==> src/rtl/serial_borrow_subtractor_pkg.sv <==
// Shared definitions for the serial borrow subtractor: FSM states and
// elaboration-time helpers for parameter checking and counter sizing.
package serial_borrow_subtractor_pkg;

  typedef enum logic [1:0] {
    StIdle,
    StRun,
    StDone
  } state_e;

  // Digit counter width: max(1, clog2(WIDTH/DIGIT)).
  function automatic int unsigned cnt_width(int unsigned width, int unsigned digit);
    int unsigned n;
    n = width / digit;
    return (n <= 2) ? 1 : $clog2(n);
  endfunction

  function automatic bit params_ok(int unsigned width, int unsigned digit);
    return (digit != 0) && (width >= 2) && (digit <= width) && ((width % digit) == 0);
  endfunction

endpackage

==> src/rtl/digit_borrow_subtractor.sv <==
// Combinational DIGIT-bit ripple of full subtractors: d = a - b - bin.
module digit_borrow_subtractor #(
  parameter int unsigned DIGIT = 1
) (
  input  logic [DIGIT-1:0] a,
  input  logic [DIGIT-1:0] b,
  input  logic             bin,
  output logic [DIGIT-1:0] d,
  output logic             bout
);

  always_comb begin : p_ripple
    logic br;
    br = bin;
    d  = '0;
    for (int i = 0; i < DIGIT; i++) begin
      d[i] = a[i] ^ b[i] ^ br;
      br   = (~a[i] & b[i]) | (~(a[i] ^ b[i]) & br);
    end
    bout = br;
  end

endmodule

==> src/rtl/serial_borrow_subtractor.sv <==
// Multi-cycle subtractor: diff = a - b - bin, DIGIT bits per clock, LSB digit first,
// with start/busy/done framing and unsigned borrow / signed overflow flags.
module serial_borrow_subtractor
  import serial_borrow_subtractor_pkg::*;
#(
  parameter int unsigned WIDTH = 8,
  parameter int unsigned DIGIT = 1
) (
  input  logic             clk,
  input  logic             rst,
  input  logic             start,
  input  logic [WIDTH-1:0] a,
  input  logic [WIDTH-1:0] b,
  input  logic             bin,
  output logic             busy,
  output logic             done,
  output logic [WIDTH-1:0] diff,
  output logic             bout,
  output logic             ovf
);

  localparam int unsigned N  = WIDTH / DIGIT;
  localparam int unsigned CW = cnt_width(WIDTH, DIGIT);

  if (!params_ok(WIDTH, DIGIT)) begin : gen_param_err
    $error("serial_borrow_subtractor: DIGIT must divide WIDTH and WIDTH must be >= 2");
  end

  state_e          state_q;
  logic [WIDTH-1:0] a_q, b_q, diff_q;
  logic [CW-1:0]    cnt_q;
  logic             borrow_q, a_msb_q, b_msb_q;
  logic             busy_q, done_q, bout_q, ovf_q;

  logic [DIGIT-1:0] digit_d;
  logic             digit_bout;
  logic [WIDTH-1:0] diff_shift;
  logic             last_digit;

  digit_borrow_subtractor #(
    .DIGIT(DIGIT)
  ) u_digit (
    .a   (a_q[DIGIT-1:0]),
    .b   (b_q[DIGIT-1:0]),
    .bin (borrow_q),
    .d   (digit_d),
    .bout(digit_bout)
  );

  // New digit enters diff from the top so the LSB digit ends up at the bottom.
  always_comb begin
    diff_shift = (diff_q >> DIGIT) | ((WIDTH)'(digit_d) << (WIDTH - DIGIT));
    last_digit = (cnt_q == CW'(N - 1));
  end

  always_ff @(posedge clk) begin
    if (rst) begin
      state_q  <= StIdle;
      a_q      <= '0;
      b_q      <= '0;
      diff_q   <= '0;
      cnt_q    <= '0;
      borrow_q <= 1'b0;
      a_msb_q  <= 1'b0;
      b_msb_q  <= 1'b0;
      busy_q   <= 1'b0;
      done_q   <= 1'b0;
      bout_q   <= 1'b0;
      ovf_q    <= 1'b0;
    end else begin
      case (state_q)
        StIdle, StDone: begin
          done_q <= 1'b0;
          if (start) begin
            state_q  <= StRun;
            busy_q   <= 1'b1;
            a_q      <= a;
            b_q      <= b;
            borrow_q <= bin;
            a_msb_q  <= a[WIDTH-1];
            b_msb_q  <= b[WIDTH-1];
            cnt_q    <= '0;
            diff_q   <= '0;
            bout_q   <= 1'b0;
            ovf_q    <= 1'b0;
          end else begin
            state_q <= StIdle;
            busy_q  <= 1'b0;
          end
        end
        StRun: begin
          diff_q   <= diff_shift;
          borrow_q <= digit_bout;
          a_q      <= a_q >> DIGIT;
          b_q      <= b_q >> DIGIT;
          cnt_q    <= cnt_q + 1'b1;
          if (last_digit) begin
            state_q <= StDone;
            busy_q  <= 1'b0;
            done_q  <= 1'b1;
            bout_q  <= digit_bout;
            ovf_q   <= (a_msb_q != b_msb_q) && (diff_shift[WIDTH-1] != a_msb_q);
          end
        end
        default: begin
          state_q <= StIdle;
          busy_q  <= 1'b0;
          done_q  <= 1'b0;
        end
      endcase
    end
  end

  assign busy = busy_q;
  assign done = done_q;
  assign diff = diff_q;
  assign bout = bout_q;
  assign ovf  = ovf_q;

endmodule

==> config.mk <==
export PLATFORM = ihp-sg13g2
export DESIGN_NAME = serial_borrow_subtractor
export DESIGN_NICKNAME = d
export VERILOG_FILES = /design/src/rtl/serial_borrow_subtractor_pkg.sv /design/src/rtl/digit_borrow_subtractor.sv /design/src/rtl/serial_borrow_subtractor.sv
export SDC_FILE = /design/constraint.sdc
export NUM_CORES = 1
export LEC_CHECK = 0
export BUFFER_PORTS_ARGS = -buffer_cell sg13g2_buf_4
export CORE_MARGIN = 30
export CORE_UTILIZATION = 45
export CTS_BUF_LIST = sg13g2_buf_8 sg13g2_buf_16
export DETAILED_ROUTE_END_ITERATION = 10
export HOLD_SLACK_MARGIN = 0.08
export PLACE_DENSITY = 0.68
export SYNTH_ARGS = -nofsm -noshare
export SYNTH_HDL_FRONTEND = slang
export SYNTH_SLANG_ARGS = --single-unit
==> constraint.sdc <==
create_clock -name clk -period 3.1 [get_ports clk]
set_clock_uncertainty 0.2 [all_clocks]
set_input_delay 0.62 -clock clk [delete_from_list [all_inputs] [get_ports clk]]
set_output_delay 0.62 -clock clk [all_outputs]
set_load 0.01 [all_outputs]
# Word level (Yosys, flattened, before mapping)
# Index checks and enable logic that the tools add are counted.
# totals
in_bits,20
mem_count,0
ram_bits,0
ff_bits,36
latch_bits,0
rom_bits,0
# classes
div,0
n_reduce_logical,8
n_mux,21
order_cmp,0
multipliers,0
eq_ne,7
bitwise,9
shift,0
add_sub_neg,1
# op_table
cell,n
$pmux W8 S2,3
$mux W8,3
$or A7 B8 Y8,1
$pmux W1 S2,4
$mux W1,7
$pmux W3 S2,1
$ne A2 B2 Y1 const B,2
$pmux W2 S2,1
$reduce_and A2 Y1,2
$reduce_or A2 Y1,2
$add A3 B1 Y3 const B,1
$eq A3 B3 Y1 const B,1
$mux W3,1
$not A1 Y1,3
$reduce_and A3 Y1,1
$and A1 B1 Y1,2
$eq A2 B1 Y1 const B,1
$eq A2 B2 Y1 const B,1
$logic_not A2 Y1,1
$mux W2,1
$ne A1 B1 Y1,2
$reduce_bool A2 Y1,1
$xor A1 B1 Y1,2
$logic_and A1 B1 Y1,1
$or A1 B1 Y1,1

# Longest topological paths before layout
# Gate-level depths: netlist of run 1.
# logic_depth
depth_word,7
ltp_mapped,6
depth_no_buf,4

# Hierarchy
# Synthesis of run 1 repeated with hierarchy kept, for this count alone.
# hier_totals
hier_cells,170
hier_area_um2,3227.4
# by_module_without_submodules
module,instances,cells_each,area_per_inst_um2,seq_area_each_um2
serial_borrow_subtractor,1,165,3174.8,1714.6
digit_borrow_subtractor,1,5,52.6,0.0

# Worst setup path after synthesis of run 1
# No wires, ideal clock.
# synth_timing
kind,input port to flip-flop
from,input start
to,register b_q[0]
setup_time_ps,128
setup_slack_ps,1581
n_path_buf,2
cell_stages,6
t_required_ps,2772
arrival_ps,1191
cell_sequence,nor2b_1 buf_4 nor2_2 buf_8 nand2_2 a21oi_2
# synth_via
elab_chain_len,2
# synth_rtl
item,line,source
from (decl),serial_borrow_subtractor.sv:11,"input logic start,"
$ne A2 B2 Y1 (no line),n/a,
$reduce_and A2 Y1 (no line),n/a,
to (signal assigned),serial_borrow_subtractor.sv:95,b_q <= b_q >> DIGIT;
to (decl),serial_borrow_subtractor.sv:30,"logic [WIDTH-1:0] a_q, b_q, diff_q;"
# No other way between the ends.
# A chain may end at the register's enable or synchronous reset.

# Worst setup path in the final report of run 1
# layout_timing
from,input start
to,register a_msb_q
# layout_via
elab_chain_len,1
# layout_rtl
item,line,source
$reduce_and A2 Y1 (no line),n/a,
to (signal assigned),serial_borrow_subtractor.sv:80,a_msb_q <= a[WIDTH-1];
to (decl),serial_borrow_subtractor.sv:32,"logic borrow_q, a_msb_q, b_msb_q;"
# No other way between the ends.

==> results.txt, run 1 <==
IO buf count: 31
Hold Crit Endpoint: b_q[5]
Synth top area share: 0.5712
vias per cell: 5.277
main combinational cell family by area after synthesis: compound AO/OA/AOI/OAI gates
worst-case clock buffer depth: 2
pre-CTS setup slack: 1.119 ns
H-tree depth: 3
final count of hold timing violations: 0
Area Growth Syn to Fin: 29.37%
leakage power: 185.2 nW
sequential area share after synthesis: 0.5712
WS Path Type: input port to flop
GPL Wtd Cong: 0.4801
Die Y: 141.7 um
synthesized flop and latch total: 35
most used cell, CP: buf_1
Synth area leader: dfrbpq_1
XOR/XNOR Fraction of Synth Area: 0.009670
overall global routing resource usage: 0.04095
largest cells by area after synthesis: dfrbpq_1 57%, a22oi_1 8.0%, a21oi_2 6.3%
HP Class: flop to flop
Final Non-Filler Cells: 238
mux share of post-synthesis cell area: 0.01209
Worst Tran Pin Value: 0.3329 ns
synth warn: 1
pwr dens: 276.4 nW/um2
Initial DRC Count: 59
Synth Area per Inst: 19.25 um2
Yosys cell types: 27
Root Buffer: buf_8
RSZ-0062 raised after global routing: no
delay of the slowest cell on the worst path: 0.29 ns
post-CTS sizing: 0
site row count: 21
CP max-delay cell: nor2b_1
crit path cell chain: buf_4, nor2b_1, buf_1, buf_1, nand2_1, a21oi_1
synthesized area: 3003 um2
share of post-route cells with drive strength above 1: 0.2815
Tmin final: 1.787 ns
Setup Buffers After CTS: 0
endpoints failing setup: 0
placed wire-length estimate: 4.421 mm
Achievable Freq: 559.5 MHz
Critical Path Start Type: input port
fin. max-slew vios: 0
Die Area: 20080 um2
Worst R2R Path Depth: 6
TritonCTS clock tree: built
starting density of the core: 0.4663
RR Startpoint: state_q[0]
global route total overflow: 0
Worst Path Arrival: 1.62 ns
Avg WL per Cell: 23.00 um
outcome: completed
total CTS buffers: 9
Post-CTS Hold Buffers: 0
diode count: 0
Synth Instances: 156
CP endpoint kind: flop
Reg clk slew, reported paths: 0.03 ns
simple-gate share of the synthesized area: 0.1602
post-route clock period utilization: 0.5765
Worst R2R Setup Slack: 1.59 ns
Rel. slew slack: 0.8672
peak supply drop: 4349 uV
Core Box Area: 6439 um2
drt pass-1 iters: 4
DRC: 0
placed cells: 224
post-detailed-route count of antenna-violating nets: 0
nets: 255
Required @ worst endpoint: 2.94 ns
Util after Layout: 0.6033
Max-Cap Viols: 0
hold wc startpoint: b_q[5]
Hold Crit Depth: 2
initial antenna violation count: 0
Worst R2R End: a_q[6]
total number of vias: 1256
Setup TNS Final: 0 ns
first-pass GRT wire length: 8.906 mm
Die Width: 141.7 um
vias in the first global route: 1386
IO Pins: 32
max-fanout violation count: 0
largest net degree at the start of global routing: 9
worst skew pair latency: 0.17 ns
tap cells: 0
post-route setup slack: 1.313 ns
final hold slack: 0.1000 ns
Routed WL: 5.473 mm
fraction of the mapped netlist area in compound gates: 0.1889
clock sink count: 35
Max FO, Critical Path: 8
## cell usage after synthesis
cell type,n
dfrbpq_1,35
a22oi_1,22
a21oi_2,13
a21oi_1,12
nand2_2,12
nor2_1,12
nand2_1,8
nor2b_1,6
buf_1,4
buf_8,4
nand2b_1,3
buf_2,2
inv_1,2
mux2_1,2
nand3_1,2
nor2_2,2
nor3_1,2
o21ai_1,2
or2_1,2
xnor2_1,2
a21o_1,1
and2_1,1
and4_1,1
buf_4,1
nand3b_1,1
nand4_1,1
tiehi,1
## per-layer routing
metal   vias to the layer above  part of all wire  GRT usage  routed length [um]
Metal1                      702                 -          -                   -
Metal2                      551              0.57     0.1055                3098
Metal3                        3              0.43    0.06312                2356
Metal4                        0            0.0031          0                  17
Metal5                        -                 0          0                   0
## area by class of cell
cell class	count	area [um2]
Sequential cell	35	1715
Clock inverter	5	27.22
Tie cell	35	254.0
Inverter	2	10.89
Timing Repair Buffer	45	551.6
Clock buffer	9	212.3
Multi-Input combinational cell	107	1114
Fill cell	336	2555
## where the power goes
part / internal, mW / total (mW) / switching (mW)
Combinational: 0.0358 / 0.0821 / 0.0463
Clock: 0.218 / 0.345 / 0.127
Sequential: 0.637 / 0.646 / 0.00989
## registers in the layout, indices dropped and copies added, names as in the netlist
signal    cells
state_q       2
b_msb_q       1
bout          1
a_q           8
a_msb_q       1
borrow_q      1
done          1
b_q           8
ovf           1
cnt_q         3
diff          8
## cells by family (layout without fill, tap and decap cells)
kind of cell    count (synthesis)  count (layout)
mux                             2               2
other cells                     1              35
compound gates                 50              50
simple gates                   53              53
buf+inv                        13              61
xor+xnor                        2               2
flops                          35              35
## worst max-delay path: cells and delay by family
kind	cells	cell delay (ns)
AOI/OAI and AO/OA	1	0.09
and+or+nand+nor	2	0.44
buffers and inverters	3	0.48
## cells in the final DEF (no fill, tap or decap), drive strengths merged
| cell | instances |
|---|---|
| a21o | 1 |
| a21oi | 25 |
| a22oi | 22 |
| and2 | 1 |
| and4 | 1 |
| buf | 54 |
| dfrbpq | 35 |
| inv | 7 |
| mux2 | 2 |
| nand2 | 20 |
| nand2b | 3 |
| nand3 | 2 |
| nand3b | 1 |
| nand4 | 1 |
| nor2 | 14 |
| nor2b | 6 |
| nor3 | 2 |
| o21ai | 2 |
| or2 | 2 |
| tiehi | 35 |
| xnor2 | 2 |
## how the worst max path moves through the flow
stage,slack (ns),endpoint,start,cells after the start
2_1_floorplan,1.58,b_q[0],start,6
3_3_place_gp,1.20,diff[6],start,7
6_report,1.31,a_msb_q,start,6
3_5_place_dp,1.12,a_q[6],start,7
5_1_grt,1.22,b_q[3],start,7
4_1_cts,1.30,a_msb_q,start,6
## through the flow
step / cell area [um2] / power, mW
5_1_grt: 3885 / 1.110
6_report: 3885 / 1.074
2_1_floorplan: 3250 / 0.7110
4_1_cts: 3885 / 1.082
3_3_place_gp: 3645 / 0.7309
3_5_place_dp: 3645 / 0.7335
No activity file was read; power rests on OpenSTA's default activity.
==> run 2, diff against run 1 <==
==> constraint.sdc (replaced) <==
create_clock -name clk -period 1.72 [get_ports clk]
set_clock_uncertainty 0.2 [all_clocks]
set_input_delay 0.344 -clock clk [delete_from_list [all_inputs] [get_ports clk]]
set_output_delay 0.344 -clock clk [all_outputs]
set_load 0.01 [all_outputs]
==> run 2 against run 1 <==
Against the previous run: core utilization rose by 0.23 points; critical path depth fell by 1; combinational power rose by 81%; clock-buffer cell count did not move; sequential power rose by 81%; highest routed layer unchanged.
==> results.txt, run 2 (synthesized netlist as in run 1, its figures left out) <==
outcome: completed (unchanged)
DRC: 0 (unchanged)
initial antenna violation count: 0 (unchanged)
clock sink count: 35 (unchanged)
placed cells: 226 (was 224)
DRT Metal2 WL: 3.031 mm (was 3.098 mm)
Critical Path Start Type: flop (was input port)
WS Path Type: flop to flop (was input port to flop)
Worst R2R Path Depth: 5 (was 6)
largest net degree at the start of global routing: 9 (unchanged)
register area: 1715 um2 (unchanged)
site row count: 21 (unchanged)
total number of vias: 1298 (was 1256)
routed wl Metal4: 104 um (was 17 um)
Worst R2R Setup Slack: 0.43 ns (was 1.59 ns)
max-fanout violation count: 0 (unchanged)
leakage power: 180.6 nW (was 185.2 nW)
tap cells: 0 (unchanged)
worst-case clock buffer depth: 2 (unchanged)
diode count: 0 (unchanged)
CP endpoint kind: flop (unchanged)
Routed WL: 5.555 mm (was 5.473 mm)
total CTS buffers: 9 (unchanged)
fillers: 345 (was 336)
Initial DRC Count: 66 (was 59)
TritonCTS clock tree: built (unchanged)
Required @ worst endpoint: 1.56 ns (was 2.94 ns)
HP Class: flop to flop (unchanged)
Die Y: 141.7 um (unchanged)
worst skew pair latency: 0.17 ns (about the same)
RSZ-0062 raised after global routing: no (unchanged)
endpoints failing setup: 0 (unchanged)
final count of hold timing violations: 0 (unchanged)
Setup TNS Final: 0 ns (unchanged)
share of post-route cells with drive strength above 1: 0.2792 (was 0.2815)
Hold Crit Depth: 2 (unchanged)
Clk network pwr share: 0.321 (about the same)
Sw Ratio: 0.1706 (was 0.1710)
GPL Wtd Cong: 0.4876 (was 0.4801)
post-route clock period utilization: 0.7527
Tmin final: 1.295 ns
Setup Buffers After CTS: 0 (unchanged)
pwr dens: 496.3 nW/um2 (was 276.4 nW/um2)
global route total overflow: 0 (unchanged)
final hold slack: 0.09916 ns (was 0.1000 ns)
Sw Pwr: 330.1 uW (was 183.6 uW)
vias in the first global route: 1412 (was 1386)
Final Non-Filler Cells: 240 (was 238)
overall global routing resource usage: 0.04155 (was 0.04095)
Core Box Area: 6439 um2 (unchanged)
Rel. slew slack: 0.9041 (was 0.8672)
post-CTS sizing: 0 (unchanged)
nets: 257 (was 255)
drt pass-1 iters: 4 (unchanged)
commonest non-fill, non-tap cells in the layout: 35 x dfrbpq_1, 35 x tiehi, 31 x buf_4 (unchanged)
Achievable Freq: 772.4 MHz
Reg clk slew, reported paths: 0.03 ns (about the same)
H-tree depth: 3 (unchanged)
IO buf count: 31 (unchanged)
combinational power share: 0.077 (was 0.076)
Root Buffer: buf_8 (unchanged)
Die Area: 20080 um2 (unchanged)
area of the multi-input gates: 1114 um2 (unchanged)
Die Width: 141.7 um (unchanged)
first-pass GRT wire length: 9.180 mm (was 8.906 mm)
Avg WL per Cell: 23.15 um (was 23.00 um)
placed wire-length estimate: 4.470 mm (was 4.421 mm)
Worst Tran Pin Value: 0.2404 ns (was 0.3329 ns)
starting density of the core: 0.4663 (unchanged)
Area Growth Syn to Fin: 29.85% (was 29.37%)
Max-Cap Viols: 0 (unchanged)
peak supply drop: 6898 uV (was 4349 uV)
Worst Path Arrival: 1.13 ns (was 1.62 ns)
Metal3 wire len: 2.419 mm (was 2.356 mm)
Reg power frac: 0.602 (about the same)
Max FO, Critical Path: 8 (unchanged)
IO Pins: 32 (unchanged)
post-detailed-route count of antenna-violating nets: 0 (unchanged)
vias per cell: 5.408 (was 5.277)
Int Power: 1.605 mW (was 889.8 uW)
fin. max-slew vios: 0 (unchanged)
Post-CTS Hold Buffers: 0 (unchanged)
## run 2: changes by cell type in the layout (fill, tap and decap cells not counted), sizes merged
cell,delta
buf,+2
## run 2: layout make-up
class | instances | area share
inverters | 2 | 0.002792
flip-flops and latches | 35 | 0.4397
multi-input cells | 107 | 0.2857
tie cells | 35 | 0.06515
repair buffers | 47 | 0.1452
clock inverters | 5 | 0.006980
clock buffers | 9 | 0.05444
## run 2: per-stage QoR
| stage | area [um2] | total power [mW] | setup WS (ns) | util |
|---|---|---|---|---|
| finish | 3899 | 1.935 | 0.4254 | 0.6055 |
| global route | 3899 | 2.002 | 0.3229 | 0.6055 |
| CTS | 3899 | 1.950 | 0.3907 | 0.6055 |
| detailed placement | 3660 | 1.324 | 0.2943 | 0.5683 |
| global placement | 3660 | 1.319 | 0.3192 | 0.5683 |
| floorplan | 3250 | 1.281 | 0.4774 | - |
## run 2: final timing paths
check / endpoint / from
max: b_q[3] / state_q[0]
min: done / done
min reg2reg: done / done
max reg2reg: b_q[3] / state_q[0]
## run 2: critical path, stage by stage (launching register included)
cell,delay [ns]
dfrbpq_1,0.21
nor2b_1,0.15
buf_1,0.19
buf_1,0.21
a22oi_1,0.12
a21oi_1,0.09
## run 2: routing by layer
metal   share of wire  GRT usage  up-vias
Metal4          0.019          0        0
Metal3           0.44    0.06667       15
Metal2           0.55     0.1036      574
Metal5              0          0        -
Metal1              -          -      709
## run 2: power groups by stage
stage / Clock (mW) / Sequential [mW] / Combinational, mW
finish: 0.620 / 1.17 / 0.149
global route: 0.667 / 1.17 / 0.167
CTS: 0.634 / 1.17 / 0.150
detailed placement: 0 / 1.17 / 0.150
global placement: 0 / 1.17 / 0.146
floorplan: 0 / 1.17 / 0.111
==> run 3, diff against run 2 <==
--- a/config.mk
+++ b/config.mk
@@ -11,7 +11,7 @@
 export CTS_BUF_LIST = sg13g2_buf_8 sg13g2_buf_16
 export DETAILED_ROUTE_END_ITERATION = 10
 export HOLD_SLACK_MARGIN = 0.08
-export PLACE_DENSITY = 0.68
+export PLACE_DENSITY = 0.71
 export SYNTH_ARGS = -nofsm -noshare
 export SYNTH_HDL_FRONTEND = slang
 export SYNTH_SLANG_ARGS = --single-unit
==> constraint.sdc (replaced) <==
create_clock -name clk -period 1.06 [get_ports clk]
set_clock_uncertainty 0.2 [all_clocks]
set_input_delay 0.212 -clock clk [delete_from_list [all_inputs] [get_ports clk]]
set_output_delay 0.212 -clock clk [all_outputs]
set_load 0.01 [all_outputs]
==> run 3 against run 2 <==
Against the previous run: the run now ends with setup timing unresolved; core utilization rose by 8.1 points; sequential power rose by 62%; hold slack got worse by 0.016 ns; via count rose by 14%; global-route usage rose by 0.30 points; first-iteration DRC count rose by 39%; combinational power rose by 140%; die area did not move; non-clock buffer count rose by 30.
==> results.txt, run 3 (synthesized netlist as in run 1, its figures left out) <==
crit path cell chain: buf_4, dlygate4sd3_1, nor2_2, a21o_1 (was nor2b_1, buf_1, buf_1, a22oi_1, a21oi_1)
site row count: 21 (unchanged)
failing checks: setup timing
DRC: 0 (unchanged)
placed cells: 239 (was 226)
Area Growth Syn to Fin: 47.25% (was 29.85%)
worst skew pair latency: 0.17 ns (about the same)
RSZ-0062 raised after global routing: yes (was no)
total number of vias: 1478 (was 1298)
DP Area: 3856 um2 (was 3660 um2)
post-detailed-route count of antenna-violating nets: 0 (unchanged)
Achievable Freq: 937.6 MHz
peak supply drop: 7199 uV (was 6898 uV)
Core Box Area: 6439 um2 (unchanged)
GPL Wtd Cong: 0.4960 (was 0.4876)
Max-Cap Viols: 0 (unchanged)
initial antenna violation count: 0 (unchanged)
TritonCTS clock tree: built (unchanged)
Setup TNS Final: -0.01733 ns (was 0 ns)
final instance area: 4422 um2 (was 3899 um2)
nets: 287 (was 257)
Worst Tran Pin Value: 0.1755 ns (was 0.2404 ns)
RR Startpoint: state_q[0] (unchanged)
final count of hold timing violations: 0 (unchanged)
Metal3 wire len: 2.479 mm (was 2.419 mm)
first-pass GRT wire length: 9.828 mm (was 9.180 mm)
commonest non-fill, non-tap cells in the layout: 35 x tiehi, 34 x dfrbpq_1, 32 x buf_4 (was 35 x dfrbpq_1, 35 x tiehi, 31 x buf_4)
drt pass-1 iters: 4 (unchanged)
Die Area: 20080 um2 (unchanged)
cell depth of the worst setup path: 4 (was 5)
Worst R2R Setup Slack: -0.007 ns (was 0.43 ns)
routed wl Metal4: 176 um (was 104 um)
max-fanout violation count: 0 (unchanged)
Worst R2R Path Depth: 6 (was 5)
CP endpoint kind: flop (unchanged)
pwr dens: 737.2 nW/um2 (was 496.3 nW/um2)
diode count: 0 (unchanged)
IO Pins: 32 (unchanged)
vias per cell: 5.474 (was 5.408)
clock sink count: 35 (unchanged)
Avg WL per Cell: 23.56 um (was 23.15 um)
placed wire-length estimate: 4.609 mm (was 4.470 mm)
Critical Path Start Type: input port (was flop)
total CTS buffers: 9 (unchanged)
crit path launch: rst (was state_q[0])
Reg clk slew, reported paths: 0.03 ns (about the same)
Die Y: 141.7 um (unchanged)
overall global routing resource usage: 0.04450 (was 0.04155)
Die Width: 141.7 um (unchanged)
IO buf count: 31 (unchanged)
Worst R2R End: cnt_q[0] (was b_q[3])
share of post-route cells with drive strength above 1: 0.3222 (was 0.2792)
outcome: finished, violations left (was completed)
Rel. slew slack: 0.9300 (was 0.9041)
CP top delay family: buffers and inverters (unchanged)
post-route setup slack: -0.006584 ns (was 0.4254 ns)
CP bufs+invs: 2 (unchanged)
commonest non-fill, non-tap cell in the layout: tiehi
WS Path Type: input port to flop (was flop to flop)
vias in the first global route: 1510 (was 1412)
H-tree depth: 3 (unchanged)
Required @ worst endpoint: 0.91 ns (was 1.56 ns)
Tmin final: 1.067 ns
global route total overflow: 0 (unchanged)
Initial DRC Count: 92 (was 66)
Critical path destination: ovf (was b_q[3])
fin. max-slew vios: 0 (unchanged)
endpoints failing setup: 4 (was 0)
Final Non-Filler Cells: 270 (was 240)
starting density of the core: 0.4663 (unchanged)
Max FO, Critical Path: 6 (was 8)
Worst Path Arrival: 0.92 ns (was 1.13 ns)
HP Class: input port to flop (was flop to flop)
worst-case clock buffer depth: 2 (unchanged)
DRT Metal2 WL: 3.704 mm (was 3.031 mm)
CP max-delay cell: dlygate4sd3_1 (was dfrbpq_1)
post-route clock period utilization: 1.006
final hold slack: 0.08280 ns (was 0.09916 ns)
delay of the slowest cell on the worst path: 0.44 ns (was 0.21 ns)
leakage power: 164.9 nW (was 180.6 nW)
largest net degree at the start of global routing: 9 (unchanged)
Routed WL: 6.360 mm (was 5.555 mm)
Root Buffer: buf_8 (unchanged)
tap cells: 0 (unchanged)
[run 3: cell types whose count changed in the layout (fill, tap and decap cells not counted), sizes merged]
cell	before	now
dlygate4sd3	0	14
buf	56	72
[run 3: where the power goes]
part           internal (mW)  switching, mW
logic                  0.195          0.164
clock network          0.637          0.376
registers               1.86         0.0255
[run 3: final cells by class]
class	instances	area [um2]
timing repair buffer	77	1076
clock buffer	9	212.3
inverter	2	10.89
sequential	35	1716
fill	291	2018
tie	35	254.0
multi-input combinational	107	1125
clock inverter	5	27.22
[run 3: tightest hold or removal path, delay by kind of cell]
family	cells	cell delay [ns]
AO/OA/AOI/OAI	1	0.03
buffers and inverters	2	0.18
[run 3: routing by layer]
metal | track usage | part of all wire
Metal2 | 0.1199 | 0.58
Metal5 | 0 | 0
Metal3 | 0.06454 | 0.39
Metal4 | 0 | 0.028
[run 3: stage by stage]
step / power, mW / utilization / setup WS [ns]
floorplan: 2.082 / - / -0.04157
global placement: 2.184 / 0.5988 / -0.09177
detailed placement: 2.195 / 0.5988 / -0.1153
CTS: 3.245 / 0.6655 / 0.008584
global route: 3.366 / 0.6867 / -0.07028
finish: 3.260 / 0.6867 / -0.006584
[run 3: worst min path at each step]
| stage | slack (ns) | endpoint | from | cells after the start |
|---|---|---|---|---|
| 2_1_floorplan | 0.08 | b_q[3] | b_q[3] | 2 |
| 3_3_place_gp | 0.09 | b_q[6] | b_q[6] | 2 |
| 3_5_place_dp | 0.09 | b_q[7] | b_q[7] | 2 |
| 4_1_cts | 0.006 | cnt_q[0] | rst | 2 |
| 5_1_grt | 0.08 | bout | rst | 3 |
| 6_report | 0.08 | bout | rst | 3 |
[run 3: repair_timing]
item | in CTS | in global routing
endpoints found under the setup margin | 24 | 32
hold buffers | 9 | 5
setup buffers | 4 | 1
pin swaps | 4 | 9
resized for setup | 3 | 10
endpoints found under the hold margin | 14 | 4
